==> src/rtl/tree_vote_engine_if.sv <==
// Bus bundle for tree_vote_engine: request/leaf inputs and result outputs.
// Optional margin output is present only when VOTE_MARGIN_EN is defined.
// Handshake: start is a level sampled every clock; it arms a pending request
// that is served on the first edge where every tree_done bit is high and the
// engine is idle. done is a one-cycle pulse; results hold until the next done.
interface tree_vote_engine_if #(
   parameter int N_TREES = 16,
   parameter int CNT_W   = $clog2(N_TREES + 1),
   parameter int SUM_W   = 32 + $clog2(N_TREES)
);
   logic                   start;
   logic                   mode;
   logic [N_TREES*32-1:0]  leaf_vals;
   logic [N_TREES-1:0]     tree_done;
   logic [7:0]             prediction;
   logic [CNT_W-1:0]       votes;
   logic [SUM_W-1:0]       sum;
   logic [CNT_W-1:0]       invalid_cnt;
   logic                   done;
   logic                   busy;
   logic                   idle_sys;
   logic [1:0]             dbg_state;
`ifdef VOTE_MARGIN_EN
   logic [CNT_W-1:0]       margin;
`endif

   modport master (
      output start, mode, leaf_vals, tree_done,
      input  prediction, votes, sum, invalid_cnt, done, busy, idle_sys, dbg_state
`ifdef VOTE_MARGIN_EN
      , input margin
`endif
   );

   modport slave (
      input  start, mode, leaf_vals, tree_done,
      output prediction, votes, sum, invalid_cnt, done, busy, idle_sys, dbg_state
`ifdef VOTE_MARGIN_EN
      , output margin
`endif
   );
endinterface

==> src/rtl/tree_vote_engine.sv <==
// Ensemble combiner: snapshots all tree leaves once every tree is done, then
// either counts class votes (LANES trees per cycle, then a per-class scan with
// lowest-index tie-break) or sums sign-extended leaves. Result is reported
// with a single-cycle done pulse. Optional macro VOTE_MARGIN_EN adds a
// winner-minus-runner-up margin output.
module tree_vote_engine #(
   parameter int N_TREES   = 16,
   parameter int N_CLASSES = 32,
   parameter int LANES     = 1,
   parameter int CNT_W     = $clog2(N_TREES + 1),
   parameter int SUM_W     = 32 + $clog2(N_TREES)
) (
   input logic               clk,
   input logic               rst_n,
   tree_vote_engine_if.slave bus
);
   localparam int N_GROUPS = N_TREES / LANES;
   localparam int GRP_W    = (N_GROUPS > 1) ? $clog2(N_GROUPS) : 1;
   localparam int CLS_W    = (N_CLASSES > 1) ? $clog2(N_CLASSES) : 1;

   typedef enum logic [1:0] {S_IDLE, S_COUNT, S_SCAN, S_DONE} state_t;

   state_t                 r_state;
   logic                   r_pending;
   logic                   r_mode;
   logic [N_TREES*32-1:0]  r_snap;
   logic [GRP_W-1:0]       r_grp;
   logic [CLS_W-1:0]       r_scan;
   logic [CNT_W-1:0]       r_cnt [N_CLASSES];
   logic [CNT_W-1:0]       r_inv;
   logic [SUM_W-1:0]       r_sum;
   logic [CLS_W-1:0]       r_best_idx;
   logic [CNT_W-1:0]       r_best_cnt;
   logic [7:0]             r_prediction;
   logic [CNT_W-1:0]       r_votes;
   logic [SUM_W-1:0]       r_sum_out;
   logic [CNT_W-1:0]       r_inv_out;
   logic                   r_done;
   logic                   r_busy;
   logic                   r_idle;
`ifdef VOTE_MARGIN_EN
   logic [CNT_W-1:0]       r_second_cnt;
   logic [CNT_W-1:0]       r_margin;
`endif

   logic [31:0]            w_lane [LANES];
   logic [CNT_W-1:0]       w_cnt_nxt [N_CLASSES];
   logic [CNT_W-1:0]       w_inv_nxt;
   logic [SUM_W-1:0]       w_sum_nxt;

   // Lane datapath: apply this cycle's group of leaves to the running totals.
   // Lanes are folded sequentially so several hits on one class all count.
   always_comb begin
      w_cnt_nxt = r_cnt;
      w_inv_nxt = r_inv;
      w_sum_nxt = r_sum;
      for (int l = 0; l < LANES; l++) begin
         w_lane[l] = r_snap[(int'(r_grp) * LANES + l) * 32 +: 32];
         if (r_mode) begin
            w_sum_nxt = w_sum_nxt + {{(SUM_W-32){w_lane[l][31]}}, w_lane[l]};
         end else if (w_lane[l] < 32'(N_CLASSES)) begin
            w_cnt_nxt[w_lane[l][CLS_W-1:0]] = w_cnt_nxt[w_lane[l][CLS_W-1:0]] + CNT_W'(1);
         end else begin
            w_inv_nxt = w_inv_nxt + CNT_W'(1);
         end
      end
   end

   // Control FSM with registered result outputs.
   always_ff @(posedge clk or negedge rst_n) begin
      if (!rst_n) begin
         r_state      <= S_IDLE;
         r_pending    <= 1'b0;
         r_mode       <= 1'b0;
         r_snap       <= '0;
         r_grp        <= '0;
         r_scan       <= '0;
         for (int c = 0; c < N_CLASSES; c++) r_cnt[c] <= '0;
         r_inv        <= '0;
         r_sum        <= '0;
         r_best_idx   <= '0;
         r_best_cnt   <= '0;
         r_prediction <= '0;
         r_votes      <= '0;
         r_sum_out    <= '0;
         r_inv_out    <= '0;
         r_done       <= 1'b0;
         r_busy       <= 1'b0;
         r_idle       <= 1'b1;
`ifdef VOTE_MARGIN_EN
         r_second_cnt <= '0;
         r_margin     <= '0;
`endif
      end else begin
         r_done <= 1'b0;
         if (bus.start) r_pending <= 1'b1;
         case (r_state)
            S_IDLE: begin
               if (r_pending && (&bus.tree_done)) begin
                  // Capture clears pending, so a start in this same cycle is absorbed.
                  r_snap    <= bus.leaf_vals;
                  r_mode    <= bus.mode;
                  for (int c = 0; c < N_CLASSES; c++) r_cnt[c] <= '0;
                  r_inv     <= '0;
                  r_sum     <= '0;
                  r_grp     <= '0;
                  r_pending <= 1'b0;
                  r_busy    <= 1'b1;
                  r_idle    <= 1'b0;
                  r_state   <= S_COUNT;
               end
            end
            S_COUNT: begin
               r_cnt <= w_cnt_nxt;
               r_inv <= w_inv_nxt;
               r_sum <= w_sum_nxt;
               r_grp <= r_grp + GRP_W'(1);
               if (r_grp == GRP_W'(N_GROUPS - 1)) begin
                  r_scan     <= '0;
                  r_best_idx <= '0;
                  r_best_cnt <= '0;
`ifdef VOTE_MARGIN_EN
                  r_second_cnt <= '0;
`endif
                  r_state    <= r_mode ? S_DONE : S_SCAN;
               end
            end
            S_SCAN: begin
               // Strictly-greater replacement keeps the lowest index on ties.
               if (r_cnt[r_scan] > r_best_cnt) begin
                  r_best_cnt <= r_cnt[r_scan];
                  r_best_idx <= r_scan;
               end
`ifdef VOTE_MARGIN_EN
               if (r_cnt[r_scan] > r_best_cnt) r_second_cnt <= r_best_cnt;
               else if (r_cnt[r_scan] > r_second_cnt) r_second_cnt <= r_cnt[r_scan];
`endif
               r_scan <= r_scan + CLS_W'(1);
               if (r_scan == CLS_W'(N_CLASSES - 1)) r_state <= S_DONE;
            end
            S_DONE: begin
               if (r_mode) begin
                  r_prediction <= '0;
                  r_votes      <= '0;
                  r_sum_out    <= r_sum;
                  r_inv_out    <= '0;
`ifdef VOTE_MARGIN_EN
                  r_margin     <= '0;
`endif
               end else begin
                  r_prediction <= 8'(r_best_idx);
                  r_votes      <= r_best_cnt;
                  r_sum_out    <= '0;
                  r_inv_out    <= r_inv;
`ifdef VOTE_MARGIN_EN
                  r_margin     <= r_best_cnt - r_second_cnt;
`endif
               end
               r_done  <= 1'b1;
               r_busy  <= 1'b0;
               r_idle  <= 1'b1;
               r_state <= S_IDLE;
            end
            default: r_state <= S_IDLE;
         endcase
      end
   end

   assign bus.prediction  = r_prediction;
   assign bus.votes       = r_votes;
   assign bus.sum         = r_sum_out;
   assign bus.invalid_cnt = r_inv_out;
   assign bus.done        = r_done;
   assign bus.busy        = r_busy;
   assign bus.idle_sys    = r_idle;
   assign bus.dbg_state   = r_state;
`ifdef VOTE_MARGIN_EN
   assign bus.margin      = r_margin;
`endif
endmodule

==> src/flat_wrapper.sv <==
// flat-port wrapper written by rule: the top's interface ports become plain ports
module tree_vote_engine_flat 
#(
   parameter int N_TREES   = 16,
   parameter int N_CLASSES = 32,
   parameter int LANES     = 1,
   parameter int CNT_W     = $clog2(N_TREES + 1),
   parameter int SUM_W     = 32 + $clog2(N_TREES)
)
  (clk, rst_n, bus_start, bus_mode, bus_leaf_vals, bus_tree_done, bus_prediction, bus_votes, bus_sum, bus_invalid_cnt, bus_done, bus_busy, bus_idle_sys, bus_dbg_state);
  tree_vote_engine_if #(.N_TREES(N_TREES), .CNT_W(CNT_W), .SUM_W(SUM_W)) bus_i ();
  input logic clk;
  input logic rst_n;
  input wire logic [$bits(bus_i.start)-1:0] bus_start;
  input wire logic [$bits(bus_i.mode)-1:0] bus_mode;
  input wire logic [$bits(bus_i.leaf_vals)-1:0] bus_leaf_vals;
  input wire logic [$bits(bus_i.tree_done)-1:0] bus_tree_done;
  output wire logic [$bits(bus_i.prediction)-1:0] bus_prediction;
  output wire logic [$bits(bus_i.votes)-1:0] bus_votes;
  output wire logic [$bits(bus_i.sum)-1:0] bus_sum;
  output wire logic [$bits(bus_i.invalid_cnt)-1:0] bus_invalid_cnt;
  output wire logic [$bits(bus_i.done)-1:0] bus_done;
  output wire logic [$bits(bus_i.busy)-1:0] bus_busy;
  output wire logic [$bits(bus_i.idle_sys)-1:0] bus_idle_sys;
  output wire logic [$bits(bus_i.dbg_state)-1:0] bus_dbg_state;
  assign bus_i.start = bus_start;
  assign bus_i.mode = bus_mode;
  assign bus_i.leaf_vals = bus_leaf_vals;
  assign bus_i.tree_done = bus_tree_done;
  assign bus_prediction = bus_i.prediction;
  assign bus_votes = bus_i.votes;
  assign bus_sum = bus_i.sum;
  assign bus_invalid_cnt = bus_i.invalid_cnt;
  assign bus_done = bus_i.done;
  assign bus_busy = bus_i.busy;
  assign bus_idle_sys = bus_i.idle_sys;
  assign bus_dbg_state = bus_i.dbg_state;
  tree_vote_engine #(.N_TREES(N_TREES), .N_CLASSES(N_CLASSES), .LANES(LANES), .CNT_W(CNT_W), .SUM_W(SUM_W)) u_core (.clk(clk), .rst_n(rst_n), .bus(bus_i));
endmodule
==> config.mk <==
export PLATFORM = ihp-sg13g2
export DESIGN_NAME = tree_vote_engine_flat
export DESIGN_NICKNAME = d
export VERILOG_FILES = /design/src/rtl/tree_vote_engine_if.sv /design/src/rtl/tree_vote_engine.sv /design/src/flat_wrapper.sv
export SDC_FILE = /design/constraint.sdc
export NUM_CORES = 2
export LEC_CHECK = 0
export ABC_AREA = 0
export BUFFER_PORTS_ARGS = -buffer_cell sg13g2_buf_2
export CORE_MARGIN = 20
export CORE_UTILIZATION = 25
export DETAILED_ROUTE_END_ITERATION = 10
export SETUP_SLACK_MARGIN = 0.15
export SLEW_MARGIN = 25
export SYNTH_ARGS = -nofsm -noshare
export SYNTH_HDL_FRONTEND = slang
export SYNTH_SLANG_ARGS = --single-unit
==> constraint.sdc <==
create_clock -name clk -period 3.65 [get_ports clk]
set_input_delay 0.365 -clock clk [delete_from_list [all_inputs] [get_ports clk]]
set_output_delay 0.365 -clock clk [all_outputs]
set_load 0.005 [all_outputs]
Word-level counts from Yosys, hierarchy flattened

Cells that the tools add are included.

Bits in registers: 793
Bits in latches: 0
Memory bits (writable): 0
Memory bits (read-only): 0
Output and inout port bits: 59
Logic and storage cells: 136
Memories: 0

Add/subtract/negate cells: 5
Multipliers: 0
Divide/modulo/power cells: 0
Order comparisons: 5
Eq/ne operators: 13
Shift operators: 1
Mux-type cells: 45
Bitwise operators: 2
Reduce and logical (&&, ||, !) cells: 16

Operator list:

| operator                                                                      | count |
|---|---|
| 512-bit by 10-bit indexed part select with 32-bit output                      | 1 |
| 160-bit 2-to-1 mux                                                            | 3 |
| 160-bit one-hot mux with 2 select lines                                       | 1 |
| 160-bit bitwise mux                                                           | 1 |
| 36-bit 2-to-1 mux                                                             | 3 |
| 36-bit one-hot mux with 2 select lines                                        | 1 |
| 5-bit 2-to-1 mux                                                              | 14 |
| 5-bit binary-select mux with 5-bit select                                     | 2 |
| 5-bit one-hot mux with 2 select lines                                         | 4 |
| 36-bit adder                                                                  | 1 |
| 32-bit by 6-bit less-than comparator with 1-bit output, second input constant | 1 |
| 5-bit demux with 5-bit select                                                 | 1 |
| 16-bit AND reduction                                                          | 1 |
| 5-bit by 1-bit adder with 5-bit output, second input constant                 | 3 |
| 6-bit greater-or-equal comparator, second input constant                      | 2 |
| 2-bit by 1-bit inequality test with 1-bit output, second input constant       | 6 |
| 5-bit NOT with 6-bit output                                                   | 2 |
| 3-bit AND reduction                                                           | 3 |
| 2-bit one-hot mux with 4 select lines                                         | 1 |
| 4-bit one-hot mux with 2 select lines                                         | 1 |
| 2-bit AND reduction                                                           | 4 |
| 4-bit AND reduction                                                           | 2 |
| 1-bit 2-to-1 mux                                                              | 7 |
| 6-bit by 1-bit less-than comparator with 1-bit output, second input constant  | 1 |
| other kinds (13)                                                              | 21 |

Logic depth before layout (Yosys ltp)

Depth in word-level cells: 10
Gate-level depth with buffers: 22

Worst setup path after synthesis

No wires, ideal clock.

Path type: register to register
Start point: register u_core.r_grp[0]
End point: register u_core.r_sum[35]
Library setup time: 0.119 ns
Arrival time: 2.684 ns
Data required time: 3.531 ns
Setup slack: 0.847 ns
Stages on the path, launching flop included: 21
Buffers on the path: 5
Cells stage by stage: dfrbpq_1 -> buf_16 -> buf_16 -> mux4_1 -> mux4_1 -> buf_8 -> xnor2_1 -> or2_1 -> or4_1 -> a221oi_1 -> a22oi_1 -> a21o_1 -> nand4_1 -> and3_2 -> buf_8 -> a22oi_1 -> a221oi_1 -> buf_4 -> mux2_2 -> a21o_1 -> a21o_1

Word-level cells in the longest chain between the ends: 4

Ends and longest elaborated chain:

| element                                                  | RTL line                | RTL |
|---|---|---|
| from (decl)                                              | tree_vote_engine.sv:27  | `logic [GRP_W-1:0] r_grp;` |
| from (signal assigned)                                   | tree_vote_engine.sv:117 | `r_grp <= r_grp + GRP_W'(1);` |
| 512-bit by 10-bit indexed part select with 32-bit output | tree_vote_engine.sv:58  | `w_lane[l] = r_snap[(int'(r_grp) * LANES + l) * 32 +: 32];` |
| 36-bit adder                                             | tree_vote_engine.sv:60  | `w_sum_nxt = w_sum_nxt + {{(SUM_W-32){w_lane[l][31]}}, w_lane[l]};` |
| 36-bit 2-to-1 mux                                        | tree_vote_engine.sv:59  | `if (r_mode) begin` |
| 36-bit one-hot mux with 2 select lines                   | tree_vote_engine.sv:97  | `case (r_state)` |
| to (signal assigned)                                     | tree_vote_engine.sv:116 | `r_sum <= w_sum_nxt;` |
| to (decl)                                                | tree_vote_engine.sv:31  | `logic [SUM_W-1:0] r_sum;` |

No other way between the ends. The select of a mux whose other input is x is not followed.
A chain may end at the register's enable or synchronous reset.

Worst setup path in the final report

Start point: register u_core.r_grp[0]
End point: register u_core.r_sum[34]

The elaborated chain is that of the path after synthesis.

==> results.sh <==
export IMPL_status="finished with violations"
export IMPL_violations="max-fanout violations"
export IMPL_setup_violations=0
export IMPL_endpoint_kind="register"
export IMPL_cts_root_buffer="buf_16"
export IMPL_synth_area_top_cells="dfrbpq_1 54%, mux2_1 14%, mux4_1 12%"
export IMPL_synth_seq_area_share_pct=53.7
export IMPL_synth_most_common_cell="dfrbpq_1"
export IMPL_area_delta_synth_final_pct=17.6
export IMPL_die_height_um=577
export IMPL_cp_required_ns=3.90
export IMPL_initial_core_util_pct=25.2
export IMPL_cap_viol_max_count=0
export IMPL_min_period_over_period_pct=93.2
export IMPL_cts_tree="built"
export IMPL_dr_pass1_iters=5
export IMPL_min_period_ns=3.40
export IMPL_synthMuxAreaShare_pct=26.3
export IMPL_rows=141
export IMPL_drive_gt1_share_pct=21.1
export IMPL_avgSynthCellArea_sq_um=22.8
export IMPL_max_freq_mhz=294
export IMPL_yosysWarnings=1
export IMPL_vias=28100
export IMPL_antenna_cells=0
export IMPL_synth_compound_area_share_pct=5.98
export IMPL_tap_cells=0
export IMPL_report_final_hold_viol_count=0
export IMPL_synth_commonest_cells="790 x dfrbpq_1, 561 x mux2_1, 354 x nand2_1"
export IMPL_core_sq_mm=0.286
export IMPL_startpoint_type="register"
export IMPL_maxSlewHeadroom_pct=73.0
export IMPL_slew_viol_final=0
export IMPL_power_leakage_nw=13200
export IMPL_drv_fanout=1
export IMPL_dpl_hpwl_mm=157
export IMPL_antenna_left=0
export IMPL_critPathArrivalTime_ns=3.65
export IMPL_criticalPathCategory="reg -> reg"
export IMPL_clock_path_buffers=3
export IMPL_synth_xor_area_share_pct=1.01
export IMPL_antenna_found_initial=1
export IMPL_routedWlPerCell_um=46.7
export IMPL_rsz0062_at_grt="true"
export IMPL_grt_total_usage_pct=7.18
export IMPL_drtIter0Drc=1550
export IMPL_synthDominantAreaCellType="dfrbpq_1"
export IMPL_cts_sinks=790
export IMPL_ios=591
export IMPL_ff_latch_area_sq_mm=0.0387
export IMPL_postCtsHoldBufs=0
export IMPL_die_area_sq_mm=0.333
export IMPL_min_path_type="in -> reg"
export IMPL_synth_comb_area_leader="multiplexers"
export IMPL_yosysTopAreaCellShare_pct=53.7
export IMPL_synth_ff_type="dfrbpq_1"
export IMPL_fin_nets=4612
export IMPL_syn_inst=3160
export IMPL_synthSimpleGateAreaFrac_pct=8.04
export IMPL_viasPerCell=6.87
export IMPL_ys_types=41
export IMPL_nFillCells=18200
export IMPL_grt_max_degree=17
export IMPL_tns_ns=0
export IMPL_clock_skew_ns=0.0245
export IMPL_htreeDepth=4
export IMPL_grt_pass1_vias=30600
export IMPL_ir_worst_vdd_v=0.00480
export IMPL_grt_pass1_wl_mm=266
export IMPL_crit_fanout=7
export IMPL_synth_area_sq_mm=0.0721
export IMPL_place_port_buffers=587
export IMPL_worstMarginPinSlew_ns=0.677
export IMPL_insertion_delay_ns=0.38
export IMPL_p_per_area_mw_per_mm2=236
export IMPL_grt_overflow=0
export IMPL_place_gp_congestion=0.613
export IMPL_cts_made_buffers=117
export IMPL_routed_wl_mm=191
export IMPL_finalPower_mw=20.0
export IMPL_fp_dieW_um=577
export IMPL_multiInputGateArea_sq_mm=0.0299
export IMPL_path_clk_slew_ns=0.03
export IMPL_ys_seq_elements=790
export IMPL_post_route_drc_count=0
## kinds of logic after synthesis
logic type | after synthesis
muxes | 793
DFF | 790
and+or+nand+nor | 700
AOI/OAI and AO/OA | 448
buffers and inverters | 378
xor gates and xnor gates | 50
other | 1
## per-layer routing
layer | wire, um | vias to the layer above | GRT usage (%)
Metal1 | - | 14000 | -
Metal3 | 100000 | 501 | 13.7
Metal2 | 87100 | 13600 | 15.0
Metal4 | 3800 | 6 | 0.0700
Metal5 | 75 | - | 0
## critical path, cell delays in order, from the launching register on
cell	delay [ns]
dfrbpq_1	0.23
buf_8	0.12
buf_1	0.16
buf_2	0.19
mux4_1	0.25
mux2_1	0.13
mux2_1	0.18
xnor2_1	0.15
or3_1	0.19
nor4_2	0.21
nand3_1	0.17
a21o_1	0.16
nand4_1	0.04
and3_2	0.18
a22oi_1	0.11
a221oi_1	0.21
buf_2	0.17
mux2_2	0.20
a21o_1	0.12
a21o_1	0.11
## layout by cell type (no fill, tap or decap), drive strengths merged, types with 12 or more instances in the layout
cell type,Yosys,routed
a21oi,82,82
a21o,24,24
mux2,563,563
mux4,230,230
inv,63,64
or2,51,51
xnor2,38,38
a22oi,38,38
nor2b,15,15
and2,39,39
nor2,78,78
nand2b,38,38
o21ai,293,293
nand2,355,355
dfrbpq,790,790
buf,315,1245
nor4,13,13
nand4,18,18
nand3,32,32
nor3,34,34
xor2,12,12
## state kept, by name (all words and copies together) (netlist names), 2 cells and up
name and count:
u_core.bus.dbg_state 2, u_core.bus.invalid_cnt 5, u_core.bus.prediction 5, u_core.bus.sum 36
u_core.bus.votes 5, u_core.r_best_cnt 5, u_core.r_best_idx 5, u_core.r_cnt 160
u_core.r_grp 4, u_core.r_inv 5, u_core.r_scan 5, u_core.r_snap 512
u_core.r_sum 36
## repair_timing
item                       4_1_cts  5_1_grt
hold endpoints to repair         0        0
gates resized for setup          8       20
setup endpoints to repair      162      158
pin swaps                        0        9
setup buffers                    0       23
## path summary, 6_finish.rpt
path                                                     start                        endpoint  slack, ns  cells past startpoint
worst min register to register  u_core.bus.sum[30]$_DFFE_PN0P_  u_core.bus.sum[30]$_DFFE_PN0P_       0.28                      2
worst min-delay path                        bus_leaf_vals[300]  u_core.r_snap[300]$_DFFE_PN0P_       0.17                      2
worst max register to register     u_core.r_grp[0]$_DFFE_PN0P_    u_core.r_sum[34]$_DFFE_PN0P_       0.25                     19
worst max-delay path               u_core.r_grp[0]$_DFFE_PN0P_    u_core.r_sum[34]$_DFFE_PN0P_       0.25                     19
max in group asynchronous                                rst_n  u_core.r_snap[456]$_DFFE_PN0P_       2.20                      6
min in group asynchronous                                rst_n  u_core.r_snap[351]$_DFFE_PN0P_       0.33                      1
## report_power, final
group	switching, mW	total (mW)	internal [mW]
clock network	2.73	7.92	5.18
logic	0.254	0.429	0.175
registers	0.000512	11.7	11.7
## layout make-up
type,instances,area share (%)
Sequential cell,790,45.7
Multi-Input combinational cell,1991,35.2
Timing Repair Buffer,1114,11.7
Clock buffer,131,6.98
Inverter,63,0.415
Tie cell,3,0.0257
Clock inverter,1,0.00856
## metrics by stage
step | cells | worst slack, ns | area [sq um] | utilization [%] | hold WS, ns
global route | 4093 | 0.121 | 84800 | 29.6 | 0.00898
floorplan | 3162 | 0.847 | 72100 | - | 0.262
CTS | 4070 | 0.130 | 84500 | 29.5 | 0.0708
finish | 4093 | 0.247 | 84800 | 29.6 | 0.173
detailed placement | 3938 | -0.0364 | 78500 | 27.5 | 0.277
global placement | 3934 | 0.0874 | 78500 | 27.4 | 0.272
Note: power is estimated with default switching activity, not from simulation.
